## config.mk

```make
export PLATFORM = ihp-sg13g2
export DESIGN_NAME = pwm_multi
export DESIGN_NICKNAME = d
export VERILOG_FILES = /design/src/rtl/pwm_pkg.sv /design/src/rtl/pwm_channel.sv /design/src/rtl/pwm_multi.sv
export SDC_FILE = /design/constraint.sdc
export NUM_CORES = 1
export LEC_CHECK = 0
export BUFFER_PORTS_ARGS = -buffer_cell sg13g2_buf_1
export CAP_MARGIN = 15
export CELL_PAD_IN_SITES_DETAIL_PLACEMENT = 0
export CELL_PAD_IN_SITES_GLOBAL_PLACEMENT = 1
export CORE_MARGIN = 24
export CORE_UTILIZATION = 52
export CTS_CLUSTER_DIAMETER = 120
export DETAILED_ROUTE_END_ITERATION = 8
export GPL_TIMING_DRIVEN = 0
export PLACE_DENSITY_LB_ADDON = 0.1
export SLEW_MARGIN = 20
export SYNTH_ARGS = -nofsm -noshare
export SYNTH_HDL_FRONTEND = slang
export SYNTH_SLANG_ARGS = --single-unit
```

## constraint.sdc

```tcl
create_clock -name clock -period 10.8 [get_ports clock]
set_input_delay 1.08 -clock clock [delete_from_list [all_inputs] [get_ports clock]]
set_output_delay 1.08 -clock clock [all_outputs]
set_load 0.1 [all_outputs]
```

## src/rtl/pwm_pkg.sv

```systemverilog
// Shared constants and helpers for the multi-channel PWM block.
// Channel i occupies bits [ch_lo(i, N) +: N] of the packed threshold buses.
package pwm_pkg;

   localparam int CNT_W  = 8;
   localparam int CH_DEF = 4;

   function automatic int ch_lo(input int i, input int n);
      return i * n;
   endfunction

endpackage

```

## src/rtl/pwm_channel.sv

```systemverilog
// One compare channel: active start/end/polarity, window compare
// and the registered output pin.
module pwm_channel
   import pwm_pkg::*;
#(
   parameter int N = CNT_W
) (
   input  logic         clock,
   input  logic         reset,
   input  logic         enable,
   input  logic         apply,
   input  logic [N-1:0] cnt,
   input  logic [N-1:0] start_nxt,
   input  logic [N-1:0] end_nxt,
   input  logic         pol_nxt,
   output logic         out_pwm
);

   logic [N-1:0] act_start;
   logic [N-1:0] act_end;
   logic         act_pol;
   logic         raw;

   // start > end is a window that straddles the wrap to zero
   always_comb begin
      raw = 1'b0;
      unique case (1'b1)
         (act_start < act_end):
            raw = (cnt >= act_start) && (cnt < act_end);
         (act_start > act_end):
            raw = (cnt >= act_start) || (cnt < act_end);
         default:
            raw = 1'b0;
      endcase
   end

   always_ff @(posedge clock or posedge reset) begin
      if (reset) begin
         act_start <= '0;
         act_end   <= '0;
         act_pol   <= 1'b0;
         out_pwm   <= 1'b0;
      end else begin
         if (apply) begin
            act_start <= start_nxt;
            act_end   <= end_nxt;
            act_pol   <= pol_nxt;
         end
         if (enable)
            out_pwm <= raw ^ act_pol;
         else
            out_pwm <= act_pol;
      end
   end

endmodule

```

## src/rtl/pwm_multi.sv

```systemverilog
// Multi-channel PWM: shared period counter, double-buffered settings
// that switch over only at the period boundary.
module pwm_multi
   import pwm_pkg::*;
#(
   parameter int N  = CNT_W,
   parameter int CH = CH_DEF
) (
   input  logic          clock,
   input  logic          reset,
   input  logic          enable,
   input  logic [N-1:0]  period,
   input  logic [CH*N-1:0] dataHighStart,
   input  logic [CH*N-1:0] dataHighEnd,
   input  logic [CH-1:0] polarity,
   input  logic          load,
   output logic [CH-1:0] out_pwm,
   output logic          periodStart,
   output logic          updateDone,
   output logic          pending
);

   logic [N-1:0]    cnt;
   logic [N-1:0]    act_period;
   logic [N-1:0]    pend_period;
   logic [CH*N-1:0] pend_start;
   logic [CH*N-1:0] pend_end;
   logic [CH-1:0]   pend_pol;

   logic            boundary;
   logic            apply;
   logic [N-1:0]    nxt_period;
   logic [CH*N-1:0] nxt_start;
   logic [CH*N-1:0] nxt_end;
   logic [CH-1:0]   nxt_pol;

   assign boundary = enable && (cnt == act_period);
   assign apply    = boundary && (load || pending);

   // a load landing on the boundary bypasses the pending stage
   assign nxt_period = load ? period        : pend_period;
   assign nxt_start  = load ? dataHighStart : pend_start;
   assign nxt_end    = load ? dataHighEnd   : pend_end;
   assign nxt_pol    = load ? polarity      : pend_pol;

   always_ff @(posedge clock or posedge reset) begin
      if (reset) begin
         cnt         <= '0;
         act_period  <= '0;
         pend_period <= '0;
         pend_start  <= '0;
         pend_end    <= '0;
         pend_pol    <= '0;
         pending     <= 1'b0;
         periodStart <= 1'b0;
         updateDone  <= 1'b0;
      end else begin
         if (enable)
            cnt <= boundary ? '0 : cnt + N'(1);
         periodStart <= boundary;
         updateDone  <= apply;
         if (apply)
            act_period <= nxt_period;
         if (load && !boundary) begin
            pend_period <= period;
            pend_start  <= dataHighStart;
            pend_end    <= dataHighEnd;
            pend_pol    <= polarity;
            pending     <= 1'b1;
         end else if (boundary) begin
            pending <= 1'b0;
         end
      end
   end

   for (genvar i = 0; i < CH; i++) begin : g_ch
      pwm_channel #(.N(N)) u_ch (
         .clock     (clock),
         .reset     (reset),
         .enable    (enable),
         .apply     (apply),
         .cnt       (cnt),
         .start_nxt (nxt_start[ch_lo(i, N) +: N]),
         .end_nxt   (nxt_end[ch_lo(i, N) +: N]),
         .pol_nxt   (nxt_pol[i]),
         .out_pwm   (out_pwm[i])
      );
   end

endmodule

```

## ihp-sg13g2_excerpts/config.mk

```make
# Excerpt of ihp-sg13g2/config.mk
# The design's config.mk overrides what is set with ?=.
export DONT_USE_CELLS += \
sg13g2_lgcp_1 \
sg13g2_sighold \
sg13g2_slgcp_1 \
sg13g2_dfrbp_2
export MIN_ROUTING_LAYER    ?= Metal2
export MAX_ROUTING_LAYER    ?= Metal5
```

## ihp-sg13g2_excerpts/tech.lef

```lef
# Excerpt of ihp-sg13g2/lef/sg13g2_tech.lef
LAYER Metal2
  TYPE ROUTING ;
  DIRECTION VERTICAL ;
  PITCH 0.48 ;
  WIDTH 0.20 ;
END Metal2
LAYER Metal3
  TYPE ROUTING ;
  DIRECTION HORIZONTAL ;
  PITCH 0.42 ;
  WIDTH 0.20 ;
END Metal3
LAYER Metal4
  TYPE ROUTING ;
  DIRECTION VERTICAL ;
  PITCH 0.48 ;
  WIDTH 0.20 ;
END Metal4
LAYER Metal5
  TYPE ROUTING ;
  DIRECTION HORIZONTAL ;
  PITCH 0.42 ;
  WIDTH 0.20 ;
END Metal5
# Excerpt of ihp-sg13g2/lef/sg13g2_stdcell.lef
SITE CoreSite
  CLASS CORE ;
  SIZE 0.48 BY 3.78 ;
END CoreSite
```

## ihp-sg13g2_excerpts/setRC.tcl

```tcl
# Excerpt of ihp-sg13g2/setRC.tcl
# Resistance in kohm and capacitance in pF, per um of wire. Final timing uses extracted values instead.
set_layer_rc -layer Metal2 -resistance 2.53519E-03 -capacitance 1.69121E-04
set_layer_rc -layer Metal3 -resistance 1.54329E-03 -capacitance 1.82832E-04
set_layer_rc -layer Metal4 -resistance 6.31424E-04 -capacitance 1.66454E-04
set_layer_rc -layer Metal5 -resistance 6.84051E-04 -capacitance 8.57431E-05
set_wire_rc -signal -resistance 2.07259E-03 -capacitance 1.73072E-04
set_wire_rc -clock -resistance 2.48603E-03 -capacitance 1.44812E-04
```

## ihp-sg13g2_excerpts/cells.lib

```liberty
/* Parts of the Liberty data used for synthesis and timing (excerpt, values as in the source).
   Cells: for some kinds of gate, the type with the most total area after synthesis (run 1). Some
   cells of the worst setup path after layout (run 1) are included. Delay tables are given for some
   arcs of that path. Other cells, attributes and tables are omitted. */
/* ihp-sg13g2/lib/sg13g2_stdcell_typ_1p20V_25C.lib */
library (sg13g2_stdcell_typ_1p20V_25C) {
  delay_model : table_lookup;
  capacitive_load_unit (1,pf);
  leakage_power_unit : "1pW";
  time_unit : "1ns";
  voltage_unit : "1V";
  nom_temperature : 25;
  nom_voltage : 1.2;
  operating_conditions (sg13g2_stdcell_typ_1p20V_25C) {
    process : 1;
    temperature : 25;
    voltage : 1.2;
  }
  lu_table_template (TIMING_DELAY_7x7ds1) {
    variable_1 : input_net_transition;
    variable_2 : total_output_net_capacitance;
  }
  cell (sg13g2_buf_1) {
    area : 7.2576;
    pin (X) {
      direction : "output";
      function : "A";
      timing () {
        related_pin : "A";
        timing_sense : positive_unate;
        timing_type : combinational;
        cell_rise (TIMING_DELAY_7x7ds1) {
          index_1 ("0.0186, 0.0966, 0.174, 0.3294, 0.6408, 1.263, 2.5074");
          index_2 ("0.001, 0.0234, 0.039, 0.0648, 0.108, 0.18, 0.3");
          values ( \
            "0.0497009, 0.115315, 0.158891, 0.230819, 0.350969, 0.551218, 0.884669", \
            "0.0829743, 0.149228, 0.192875, 0.26469, 0.385024, 0.585176, 0.91895", \
            "0.103788, 0.170779, 0.214343, 0.286279, 0.406452, 0.606907, 0.940268", \
            "0.132908, 0.202704, 0.246186, 0.317797, 0.437829, 0.63809, 0.971759", \
            "0.172056, 0.249008, 0.292117, 0.363637, 0.483223, 0.683356, 1.01661", \
            "0.224761, 0.315172, 0.358203, 0.429152, 0.5489, 0.747993, 1.08054", \
            "0.295565, 0.406667, 0.45348, 0.525325, 0.64542, 0.845755, 1.1786" \
          );
        }
      }
    }
    pin (A) {
      direction : "input";
      capacitance : 0.00226339;
      rise_capacitance : 0.00229273;
      fall_capacitance : 0.00223405;
    }
  }
  cell (sg13g2_dfrbpq_1) {
    area : 48.9888;
    cell_leakage_power : 510.516;
    pin (Q) {
      direction : "output";
      function : "IQ";
    }
    pin (CLK) {
      direction : "input";
      capacitance : 0.00276968;
      rise_capacitance : 0.00296935;
      fall_capacitance : 0.00253673;
    }
    pin (D) {
      direction : "input";
      capacitance : 0.00141962;
      rise_capacitance : 0.00140953;
      fall_capacitance : 0.00142972;
    }
    pin (RESET_B) {
      direction : "input";
      capacitance : 0.00508666;
      rise_capacitance : 0.00509659;
      fall_capacitance : 0.00507838;
    }
    ff (IQ,IQN) {
      clear : "RESET_B'";
      clocked_on : "CLK";
      next_state : "D";
    }
  }
  cell (sg13g2_mux2_1) {
    area : 18.144;
    cell_leakage_power : 246.339;
    pin (X) {
      direction : "output";
      function : "(!S*A0)+(S*A1)";
    }
    pin (A0) {
      direction : "input";
      capacitance : 0.00278055;
      rise_capacitance : 0.00282301;
      fall_capacitance : 0.00273808;
    }
    pin (A1) {
      direction : "input";
      capacitance : 0.00288461;
      rise_capacitance : 0.0029269;
      fall_capacitance : 0.00284232;
    }
    pin (S) {
      direction : "input";
      capacitance : 0.00505031;
      rise_capacitance : 0.00509659;
      fall_capacitance : 0.00500403;
    }
  }
  cell (sg13g2_nor2b_1) {
    area : 9.072;
    cell_leakage_power : 130.258;
    pin (Y) {
      direction : "output";
      function : "!(A+!B_N)";
    }
    pin (A) {
      direction : "input";
      capacitance : 0.00292348;
      rise_capacitance : 0.00299738;
      fall_capacitance : 0.00284958;
    }
    pin (B_N) {
      direction : "input";
      capacitance : 0.00226593;
      rise_capacitance : 0.00229613;
      fall_capacitance : 0.00223574;
    }
  }
  cell (sg13g2_o21ai_1) {
    area : 9.072;
    cell_leakage_power : 126.64;
    pin (Y) {
      direction : "output";
      function : "!((A1+A2)*B1)";
    }
    pin (A1) {
      direction : "input";
      capacitance : 0.00337155;
      rise_capacitance : 0.00346418;
      fall_capacitance : 0.00327892;
    }
    pin (A2) {
      direction : "input";
      capacitance : 0.0033406;
      rise_capacitance : 0.00352754;
      fall_capacitance : 0.00315366;
    }
    pin (B1) {
      direction : "input";
      capacitance : 0.00320963;
      rise_capacitance : 0.00329962;
      fall_capacitance : 0.00311964;
    }
  }
  cell (sg13g2_or4_1) {
    area : 14.5152;
    pin (X) {
      direction : "output";
      function : "(A+B+C+D)";
      timing () {
        related_pin : "C";
        timing_sense : positive_unate;
        timing_type : combinational;
        cell_rise (TIMING_DELAY_7x7ds1) {
          index_1 ("0.0186, 0.0966, 0.174, 0.3294, 0.6408, 1.263, 2.5074");
          index_2 ("0.001, 0.0234, 0.039, 0.0648, 0.108, 0.18, 0.3");
          values ( \
            "0.0632132, 0.130249, 0.173918, 0.24555, 0.365473, 0.564828, 0.896996", \
            "0.102769, 0.170499, 0.214187, 0.285998, 0.4058, 0.605662, 0.937769", \
            "0.128953, 0.197958, 0.241579, 0.313362, 0.433222, 0.632724, 0.965136", \
            "0.166645, 0.238558, 0.282223, 0.353139, 0.472999, 0.672387, 1.00463", \
            "0.218197, 0.297693, 0.340291, 0.411782, 0.531477, 0.730495, 1.06269", \
            "0.285705, 0.380594, 0.42176, 0.493024, 0.612036, 0.811305, 1.14276", \
            "0.365937, 0.482536, 0.530753, 0.601807, 0.721045, 0.919999, 1.25189" \
          );
        }
      }
    }
    pin (A) {
      direction : "input";
      capacitance : 0.00258785;
      rise_capacitance : 0.00260102;
      fall_capacitance : 0.00257468;
    }
    pin (B) {
      direction : "input";
      capacitance : 0.00249715;
      rise_capacitance : 0.00253225;
      fall_capacitance : 0.00246206;
    }
    pin (C) {
      direction : "input";
      capacitance : 0.00246439;
      rise_capacitance : 0.00251537;
      fall_capacitance : 0.00241342;
    }
    pin (D) {
      direction : "input";
      capacitance : 0.00238229;
      rise_capacitance : 0.00248657;
      fall_capacitance : 0.00227801;
    }
  }
}
```

Cells and area after synthesis (run 1), for the excerpt's cell types:

Instances and area
* dfrbpq_1: number 167, area of all instances 8181.1 um2
* mux2_1: number 76, area of all instances 1378.9 um2
* nor2b_1: number 119, area of all instances 1079.6 um2
* o21ai_1: number 109, area of all instances 988.8 um2
* buf_1: number 22, area of all instances 159.7 um2
* or4_1: number 2, area of all instances 29.0 um2
* types not in the excerpt (26): number 502, area of all instances 5239.6 um2
* all cells: number 997, area of all instances 17056.8 um2

Slew, load and delay along the final worst setup path (run 1):

Extracted parasitics: loads include the wires, and delays are computed at the effective capacitance, not at the whole load.

* path kind: input -> register
* arrival at the input port: 1.0800 ns

Arc by arc
* buf_2: pins A->X, edge in and out fall->fall, input wire delay 0.0001 ns, input slew 0.0001 ns, load 0.0391 pF, cell delay 0.1023 ns
* buf_1: pins A->X, edge in and out fall->fall, input wire delay 0.0007 ns, input slew 0.0719 ns, load 0.0703 pF, cell delay 0.2335 ns
* nor2_1: pins A->Y, edge in and out fall->rise, input wire delay 0.0021 ns, input slew 0.2210 ns, load 0.0190 pF, cell delay 0.2134 ns
* or4_1: pins C->X, edge in and out rise->rise, input wire delay 0.0003 ns, input slew 0.1899 ns, load 0.0043 pF, cell delay 0.1430 ns
* buf_4: pins A->X, edge in and out rise->rise, input wire delay 0.0000 ns, input slew 0.0347 ns, load 0.0757 pF, cell delay 0.1399 ns
* buf_8: pins A->X, edge in and out rise->rise, input wire delay 0.0007 ns, input slew 0.0900 ns, load 0.0428 pF, cell delay 0.1068 ns
* buf_1: pins A->X, edge in and out rise->rise, input wire delay 0.0000 ns, input slew 0.0362 ns, load 0.0895 pF, cell delay 0.3060 ns
* buf_4: pins A->X, edge in and out rise->rise, input wire delay 0.0016 ns, input slew 0.3667 ns, load 0.0146 pF, cell delay 0.2062 ns
* buf_1: pins A->X, edge in and out rise->rise, input wire delay 0.0001 ns, input slew 0.0473 ns, load 0.0392 pF, cell delay 0.1717 ns
* nand2_1: pins B->Y, edge in and out rise->fall, input wire delay 0.0004 ns, input slew 0.1648 ns, load 0.0073 pF, cell delay 0.1059 ns
* o21ai_1: pins B1->Y, edge in and out fall->rise, input wire delay 0.0001 ns, input slew 0.0718 ns, load 0.0016 pF, cell delay 0.0450 ns

* arrival time: 2.8599 ns
* data required time: 11.0414 ns
* setup slack: 8.1815 ns

==> out/summary.txt, run 1 <==
Outcome - complete, but fails checks
Failing checks - max-fanout violations
Gr usage total - 0.103
Synth Flop Type - dfrbpq_1
Mapped Cells - 997
Initial core utilization - 0.531
Initial antenna violation count - 0
Vias in the first global route - 8131
H-tree depth - 5
Residual DRC count - 0
CP required - 11.04 ns
Routed length on Metal2 - 19.4 mm
Sequential cell area - 8180 um^2
Global-route wire length before repair - 60.1 mm
CTS Root Cell - buf_8
Max-fanout violation count - 1
Slew HR - 0.828
Register area share after synthesis - 0.480
CP startpoint kind - input port
Largest net degree at the start of global routing - 17
Top-area cell type share of the netlist area - 0.480
Synth-to-layout area growth - 16.3%
Core area - 32100 um^2
Mapped cell area - 17100 um^2
Die Y - 229 um
Via total after detailed routing - 7815
Critical path class - input port to flip-flop
Die ar. - 52500 um^2
GR Overflow Total - 0
Post-Place Cells - 1167
MaxCap Viol Count - 0
Count of different cell masters after synthesis - 32
Count leader, synth - dfrbpq_1
Most frequent cells after synthesis - 167 x dfrbpq_1, 119 x nor2b_1, 109 x o21ai_1, 93 x nand2_1, 89 x a21oi_1
Layout filler cell count - 1660
Setup_tns - 0 ns
Placer Congestion - 0.471
Postcts setup bufs - 0
# Taps - 0
Syn avg cell area - 17.1 um^2
Metal3 wire len - 19.6 mm
Crit end category - flip-flop
Worst Tran Pin Value - 0.432 ns
Ranking of synthesized cells by area - dfrbpq_1 48%, mux2_1 8.1%, nor2b_1 6.3%
Max clock buf depth - 3
Share of cells above drive strength 1 - 0.0973
Clock insertion delay at the later pin of the skew report - 0.38 ns
Row Count - 47
Post-cts sizing count - 0
Initial detailed-routing violation count - 453
PwrDens - 110 nW/um^2
I/O pin total - 87
Area occupied by multi-input gates - 7410 um^2
Sink Count - 167
Synthesized flop and latch total - 167
N_diodes - 0
Metal4 Wirelength - 1.10 mm
IO buf count - 84
Clock-pin transition on the worst setup and hold timing paths - 0.03 ns
HPWL Detailed - 31.3 mm
WL final - 40.1 mm
HP Class - flip-flop to flip-flop
VDD IR max - 2.29 mV
Number of synthesis warnings - 1
Fmax - 382 MHz
Final period util - 0.242
WL/cell - 32.8 um
RSZ-0062 raised after global routing - no
Drt pass-1 iters - 4
Critical Path Fanout Max - 8
Routed vias/inst - 6.39
Final Max Slew Viols - 0
Crit path arrival time - 2.86 ns
Post-layout min period - 2.62 ns
CTS Buf Count - 49
Die W - 229 um
Nets - 1298
Post-synth top area cell - dfrbpq_1
Hold Violations, Final - 0
Routed Antenna Nets - 0
CTS tree - built
Final setup violation count - 0
Fin cells - 1223
Hold Buf Count CTS - 0
Leak Pwr - 908 nW
Worst Clk Skew - 0.0207 ns
Mapped Nets - 1077
state kept, by name (all words and copies together), names as in the netlist:
name,count
pend_pol,4
g_ch.u_ch.out_pwm,4
cnt,8
g_ch.u_ch.act_pol,4
pend_start,32
pend_end,32
g_ch.u_ch.act_start,32
act_period,8
pend_period,8
g_ch.u_ch.act_end,32
periodStart,1
updateDone,1
pending,1
where the power goes:
part	internal (mW)	switching [mW]
sequential	0.966	0.0493
clock	0.441	0.210
combinational	0.233	0.285
total	1.64	0.545
cell usage in the layout, fill, tap and decap left out:
| cell type | n |
|---|---|
| a21o_1 | 3 |
| nor2b_1 | 119 |
| buf_2 | 26 |
| nor4_2 | 3 |
| buf_1 | 192 |
| buf_4 | 9 |
| o21ai_1 | 109 |
| nand4_1 | 8 |
| inv_1 | 39 |
| or2_1 | 4 |
| xor2_1 | 14 |
| nand3_1 | 14 |
| and4_1 | 4 |
| a221oi_1 | 25 |
| a21oi_1 | 89 |
| nor4_1 | 15 |
| and2_1 | 2 |
| dfrbpq_1 | 167 |
| inv_2 | 3 |
| a22oi_1 | 11 |
| nand2_1 | 93 |
| or3_1 | 3 |
| nand2b_2 | 1 |
| buf_8 | 54 |
| xnor2_1 | 24 |
| or4_1 | 2 |
| inv_4 | 2 |
| buf_16 | 21 |
| nor2_1 | 30 |
| mux2_1 | 76 |
| nand2b_1 | 46 |
| nor3_1 | 15 |
final timing paths:
path                                      start                        end  slack (ns)  cells after the start
hold reg to reg            g_ch[3].u_ch.act_pol       g_ch[3].u_ch.out_pwm        0.28                      1
min in group asynchronous                 reset  g_ch[0].u_ch.act_start[6]        1.24                      3
max in group asynchronous                 reset       g_ch[2].u_ch.act_pol        8.96                      5
setup / recovery                           load  g_ch[3].u_ch.act_start[6]        8.18                     11
setup reg to reg                         cnt[4]                pend_end[3]        8.40                     12
hold / removal             g_ch[3].u_ch.act_pol       g_ch[3].u_ch.out_pwm        0.28                      1
cell type report:
class / instances / area share
buffer: 83 / 0.0629
clock buffer: 49 / 0.0758
clock inverter: 7 / 0.00192
inverter: 37 / 0.0110
multi-input combinational: 710 / 0.374
sequential: 167 / 0.412
timing repair buffer: 170 / 0.0622
routing by layer:
metal	vias to the layer above	part of all wire	GRT usage
Metal5	-	0.00030	0
Metal4	2	0.028	0.00109
Metal3	142	0.49	0.182
Metal2	3674	0.48	0.235
Metal1	3997	-	-
through the flow:
stage                     cell area [um^2]  power (mW)  hold WS [ns]   util  worst slack (ns)
after CTS                            19800        2.18         0.271  0.617              8.17
after global routing                 19800        2.27         0.274  0.617              8.09
after floorplan                      17100        1.40         0.256      -              6.67
after global placement               17700        1.51         0.264  0.550              5.48
after detailed placement             18300        1.53         0.273  0.569              7.79
final                                19800        2.19         0.281  0.617              8.18
critical path: stages:
cell	delay [ns]
buf_2	0.10
buf_1	0.23
nor2_1	0.21
or4_1	0.14
buf_4	0.14
buf_8	0.11
buf_1	0.31
buf_4	0.21
buf_1	0.17
nand2_1	0.11
o21ai_1	0.05
logic make-up (layout without fill, tap and decap cells):
kind of cell    count (synthesis)  after routing  share of synthesized area
xor+xnor                       38             38                     0.0323
simple gates                  359            359                      0.185
flops                         167            167                      0.480
buf+inv                       120            346                     0.0860
compound gates                237            237                      0.136
mux                            76             76                     0.0808
No activity file was read; power rests on OpenSTA's default activity.
==> inputs of run 2 (changes only) <==
--- a/config.mk
+++ b/config.mk
@@ -5,12 +5,13 @@
 export SDC_FILE = /design/constraint.sdc
 export NUM_CORES = 1
 export LEC_CHECK = 0
+export ABC_AREA = 1
 export BUFFER_PORTS_ARGS = -buffer_cell sg13g2_buf_1
 export CAP_MARGIN = 15
 export CELL_PAD_IN_SITES_DETAIL_PLACEMENT = 0
 export CELL_PAD_IN_SITES_GLOBAL_PLACEMENT = 1
 export CORE_MARGIN = 24
-export CORE_UTILIZATION = 52
+export CORE_UTILIZATION = 47
 export CTS_CLUSTER_DIAMETER = 120
 export DETAILED_ROUTE_END_ITERATION = 8
 export GPL_TIMING_DRIVEN = 0
==> constraint.sdc (replaced) <==
create_clock -name clock -period 2.5 [get_ports clock]
set_input_delay 0.25 -clock clock [delete_from_list [all_inputs] [get_ports clock]]
set_output_delay 0.25 -clock clock [all_outputs]
set_load 0.1 [all_outputs]
==> out/summary.txt, run 2 <==
IO buf count - 84 (unchanged)
Critical path class - flip-flop to flip-flop
Crit path arrival time - 2.55 ns (-0.31 ns)
Outcome - complete, but fails checks
RSZ-0062 raised after global routing - no
Worst Clk Skew - 0.0114 ns (-0.00924 ns)
Hold Buf Count CTS - 0 (unchanged)
Register-to-register setup slack - 0.19 ns (-8.21 ns)
Synth Flop Type - dfrbpq_1
Count of different cell masters after synthesis - 29 (-9.4%)
Die Y - 237 um (+3.4%)
PwrDens - 546 nW/um^2 (+390%)
Fin cells - 1420 (+16%)
Failing checks - max-fanout violations
Die W - 237 um (+3.4%)
# Taps - 0 (unchanged)
N_diodes - 0 (unchanged)
Gr usage total - 0.102 (-0.00123)
Routed Antenna Nets - 0 (unchanged)
Setup WS pre-CTS - -0.247 ns (-8.03 ns)
Metal4 Wirelength - 1.26 mm (+14%)
Worst hold path cell count - 3 (+2)
Via total after detailed routing - 8594 (+10%)
CP startpoint - cnt[6]
Clock-pin transition on the worst setup and hold timing paths - 0.03 ns (about the same)
Critical Path Max Stage Delay - 0.21 ns (-0.10 ns)
WHS Endpoint - pend_end[4]
CTS tree - built
Post-layout min period - 2.31 ns
Number of synthesis warnings - 1 (unchanged)
CP max-delay cell - dfrbpq_1
Count leader, synth - nand2_1
Mapped cell area - 16800 um^2 (-1.7%)
Global-route wire length before repair - 63.3 mm (+5.3%)
Sink Count - 167 (unchanged)
Initial detailed-routing violation count - 439 (-3.1%)
Hold Violations, Final - 0 (unchanged)
VDD IR max - 19.4 mV (+750%)
CP required - 2.74 ns (-8.30 ns)
Syn avg cell area - 14.1 um^2 (-17%)
Critical Path Fanout Max - 8 (unchanged)
Setup_tns - 0 ns (unchanged)
Commonest non-fill, non-tap cell in the layout - nand2_1
Fin worst setup slack - 0.186 ns (-8.00 ns)
HPWL Detailed - 33.7 mm (+7.4%)
WL/cell - 29.8 um (-9.0%)
End of the worst register-to-register path - act_period[6]
Max-fanout violation count - 1 (unchanged)
MaxCap Viol Count - 0 (unchanged)
Cell Area, Placed - 18100 um^2 (-1.2%)
Max clock buf depth - 3 (unchanged)
Die ar. - 56100 um^2 (+6.9%)
Drt pass-1 iters - 4 (unchanged)
Most frequent cells after synthesis - 355 x nand2_1, 257 x o21ai_1, 167 x dfrbpq_1, 143 x inv_1, 52 x nor2_1
Ranking of synthesized cells by area - dfrbpq_1 49%, nand2_1 15%, o21ai_1 14%
Slew HR - 0.831 (+0.00291)
Residual DRC count - 0 (unchanged)
Nets - 1495 (+15%)
Initial core utilization - 0.480 (-0.0506)
Register area share after synthesis - 0.488 (+0.00828)
I/O pin total - 87 (unchanged)
Routed vias/inst - 6.05 (-5.3%)
Clock insertion delay at the later pin of the skew report - 0.38 ns (about the same)
Largest net degree at the start of global routing - 17 (unchanged)
Row Count - 49 (+4.3%)
Critical R2R Launch - cnt[6]
Final setup violation count - 0 (unchanged)
Reg2Reg Depth - 15 (+3)
Top-area cell type share of the netlist area - 0.488 (+0.00828)
Post-synth top area cell - dfrbpq_1
Synthesized flop and latch total - 167 (unchanged)
Mapped Cells - 1186 (+19%)
Metal3 wire len - 20.3 mm (+3.7%)
Post-Place Cells - 1364 (+17%)
Synth-to-layout area growth - 17.0%
WL final - 42.3 mm (+5.6%)
HP Class - input port to flip-flop
H-tree depth - 5 (unchanged)
Share of cells above drive strength 1 - 0.0761 (-0.0212)
Postcts setup bufs - 0 (unchanged)
CTS Buf Count - 49 (unchanged)
Crit end category - flip-flop
Final period util - 0.926
Core area - 34900 um^2 (+8.7%)
Fin util - 0.562 (-0.0554)
CTS Root Cell - buf_8
Routed length on Metal2 - 20.7 mm (+6.9%)
GR Overflow Total - 0 (unchanged)
Worst hold start - dataHighEnd[4]
Commonest non-fill, non-tap cells in the layout - 355 x nand2_1, 257 x o21ai_1, 200 x buf_1, 167 x dfrbpq_1, 149 x inv_1
CP cell instances - inv_4, buf_1, a221oi_1, nand4_1, nor2_2, nand2_2, inv_4, nand2_2, buf_8, buf_2, buf_16, buf_2, buf_16, buf_1, o21ai_1
Worst Tran Pin Value - 0.425 ns (-0.00730 ns)
Placer Congestion - 0.470 (-0.32%)
Vias in the first global route - 8798 (+8.2%)
Post-cts sizing count - 2 (+2)
CP startpoint kind - flip-flop
Fmax - 432 MHz
Final Max Slew Viols - 0 (unchanged)
Leak Pwr - 1060 nW (+16%)
Mapped Nets - 1266 (+18%)
Finished Cell Area - 19600 um^2 (-1.1%)
Initial antenna violation count - 0 (unchanged)
[run 2: cell types whose count changed after synthesis, sizes merged, moves of 13 or more]
cell	previous run	this run
nand2b	47	8
inv	37	149
o21ai	109	257
nor2	30	53
a21oi	89	27
nor2b	119	10
nor4	18	3
mux2	76	0
nand2	93	358
buf	83	70
xnor2	24	3
a22oi	11	38
a221oi	25	1
[run 2: logic make-up (layout without fill, tap and decap cells)]
| kind of cell | count (synthesis) | count (layout) | share of synthesized area |
|---|---|---|---|
| AO/OA/AOI/OAI | 323 | 323 | 0.179 |
| AND/OR/NAND/NOR | 467 | 467 | 0.211 |
| flip-flops | 167 | 167 | 0.488 |
| XOR/XNOR | 10 | 10 | 0.00866 |
| buffers and inverters | 219 | 453 | 0.113 |
[run 2: cell type report]
type,count,area [um^2]
Clock buffer,49,1500
Buffer,70,1060
Timing Repair Buffer,178,1300
Clock inverter,7,38.1
Inverter,149,842
Multi-Input combinational cell,800,6690
Fill cell,2028,15300
Sequential cell,167,8180
[run 2: per-layer routing]
metal,track usage,vias up,share of wire
Metal1,-,4427,-
Metal5,0.000499,-,0.0014
Metal4,0.000940,2,0.030
Metal3,0.176,168,0.48
Metal2,0.236,3997,0.49
[run 2: how the worst max path moves through the flow]
stage,to,slack (ns)
after floorplan,act_period[0],0.60
after global placement,pend_end[2],-0.13
after detailed placement,g_ch[0].u_ch.act_start[3],-0.25
after CTS,g_ch[0].u_ch.act_start[3],0.02
after global routing,g_ch[3].u_ch.act_start[4],0.01
final,act_period[6],0.19
[run 2: critical path: cells and delay by family (launching register included)]
family	cells	cell delay [ns]
DFF	1	0.21
and+or+nand+nor	4	0.43
buffers and inverters	9	1.19
AOI/OAI and AO/OA	2	0.33
[run 2: report_power, final]
part           total, mW  switching, mW  internal [mW]
logic               2.91           1.78           1.13
clock network       2.82          0.911           1.91
registers           4.97          0.409           4.56
total               10.7           3.10           7.60
[run 2: stage by stage]
stage               total power, mW  hold slack (ns)
finish                         10.7           0.0596
global route                   11.3           0.0289
CTS                            10.7           0.0293
detailed placement             7.87            0.282
global placement               7.75            0.278
floorplan                      7.00            0.268
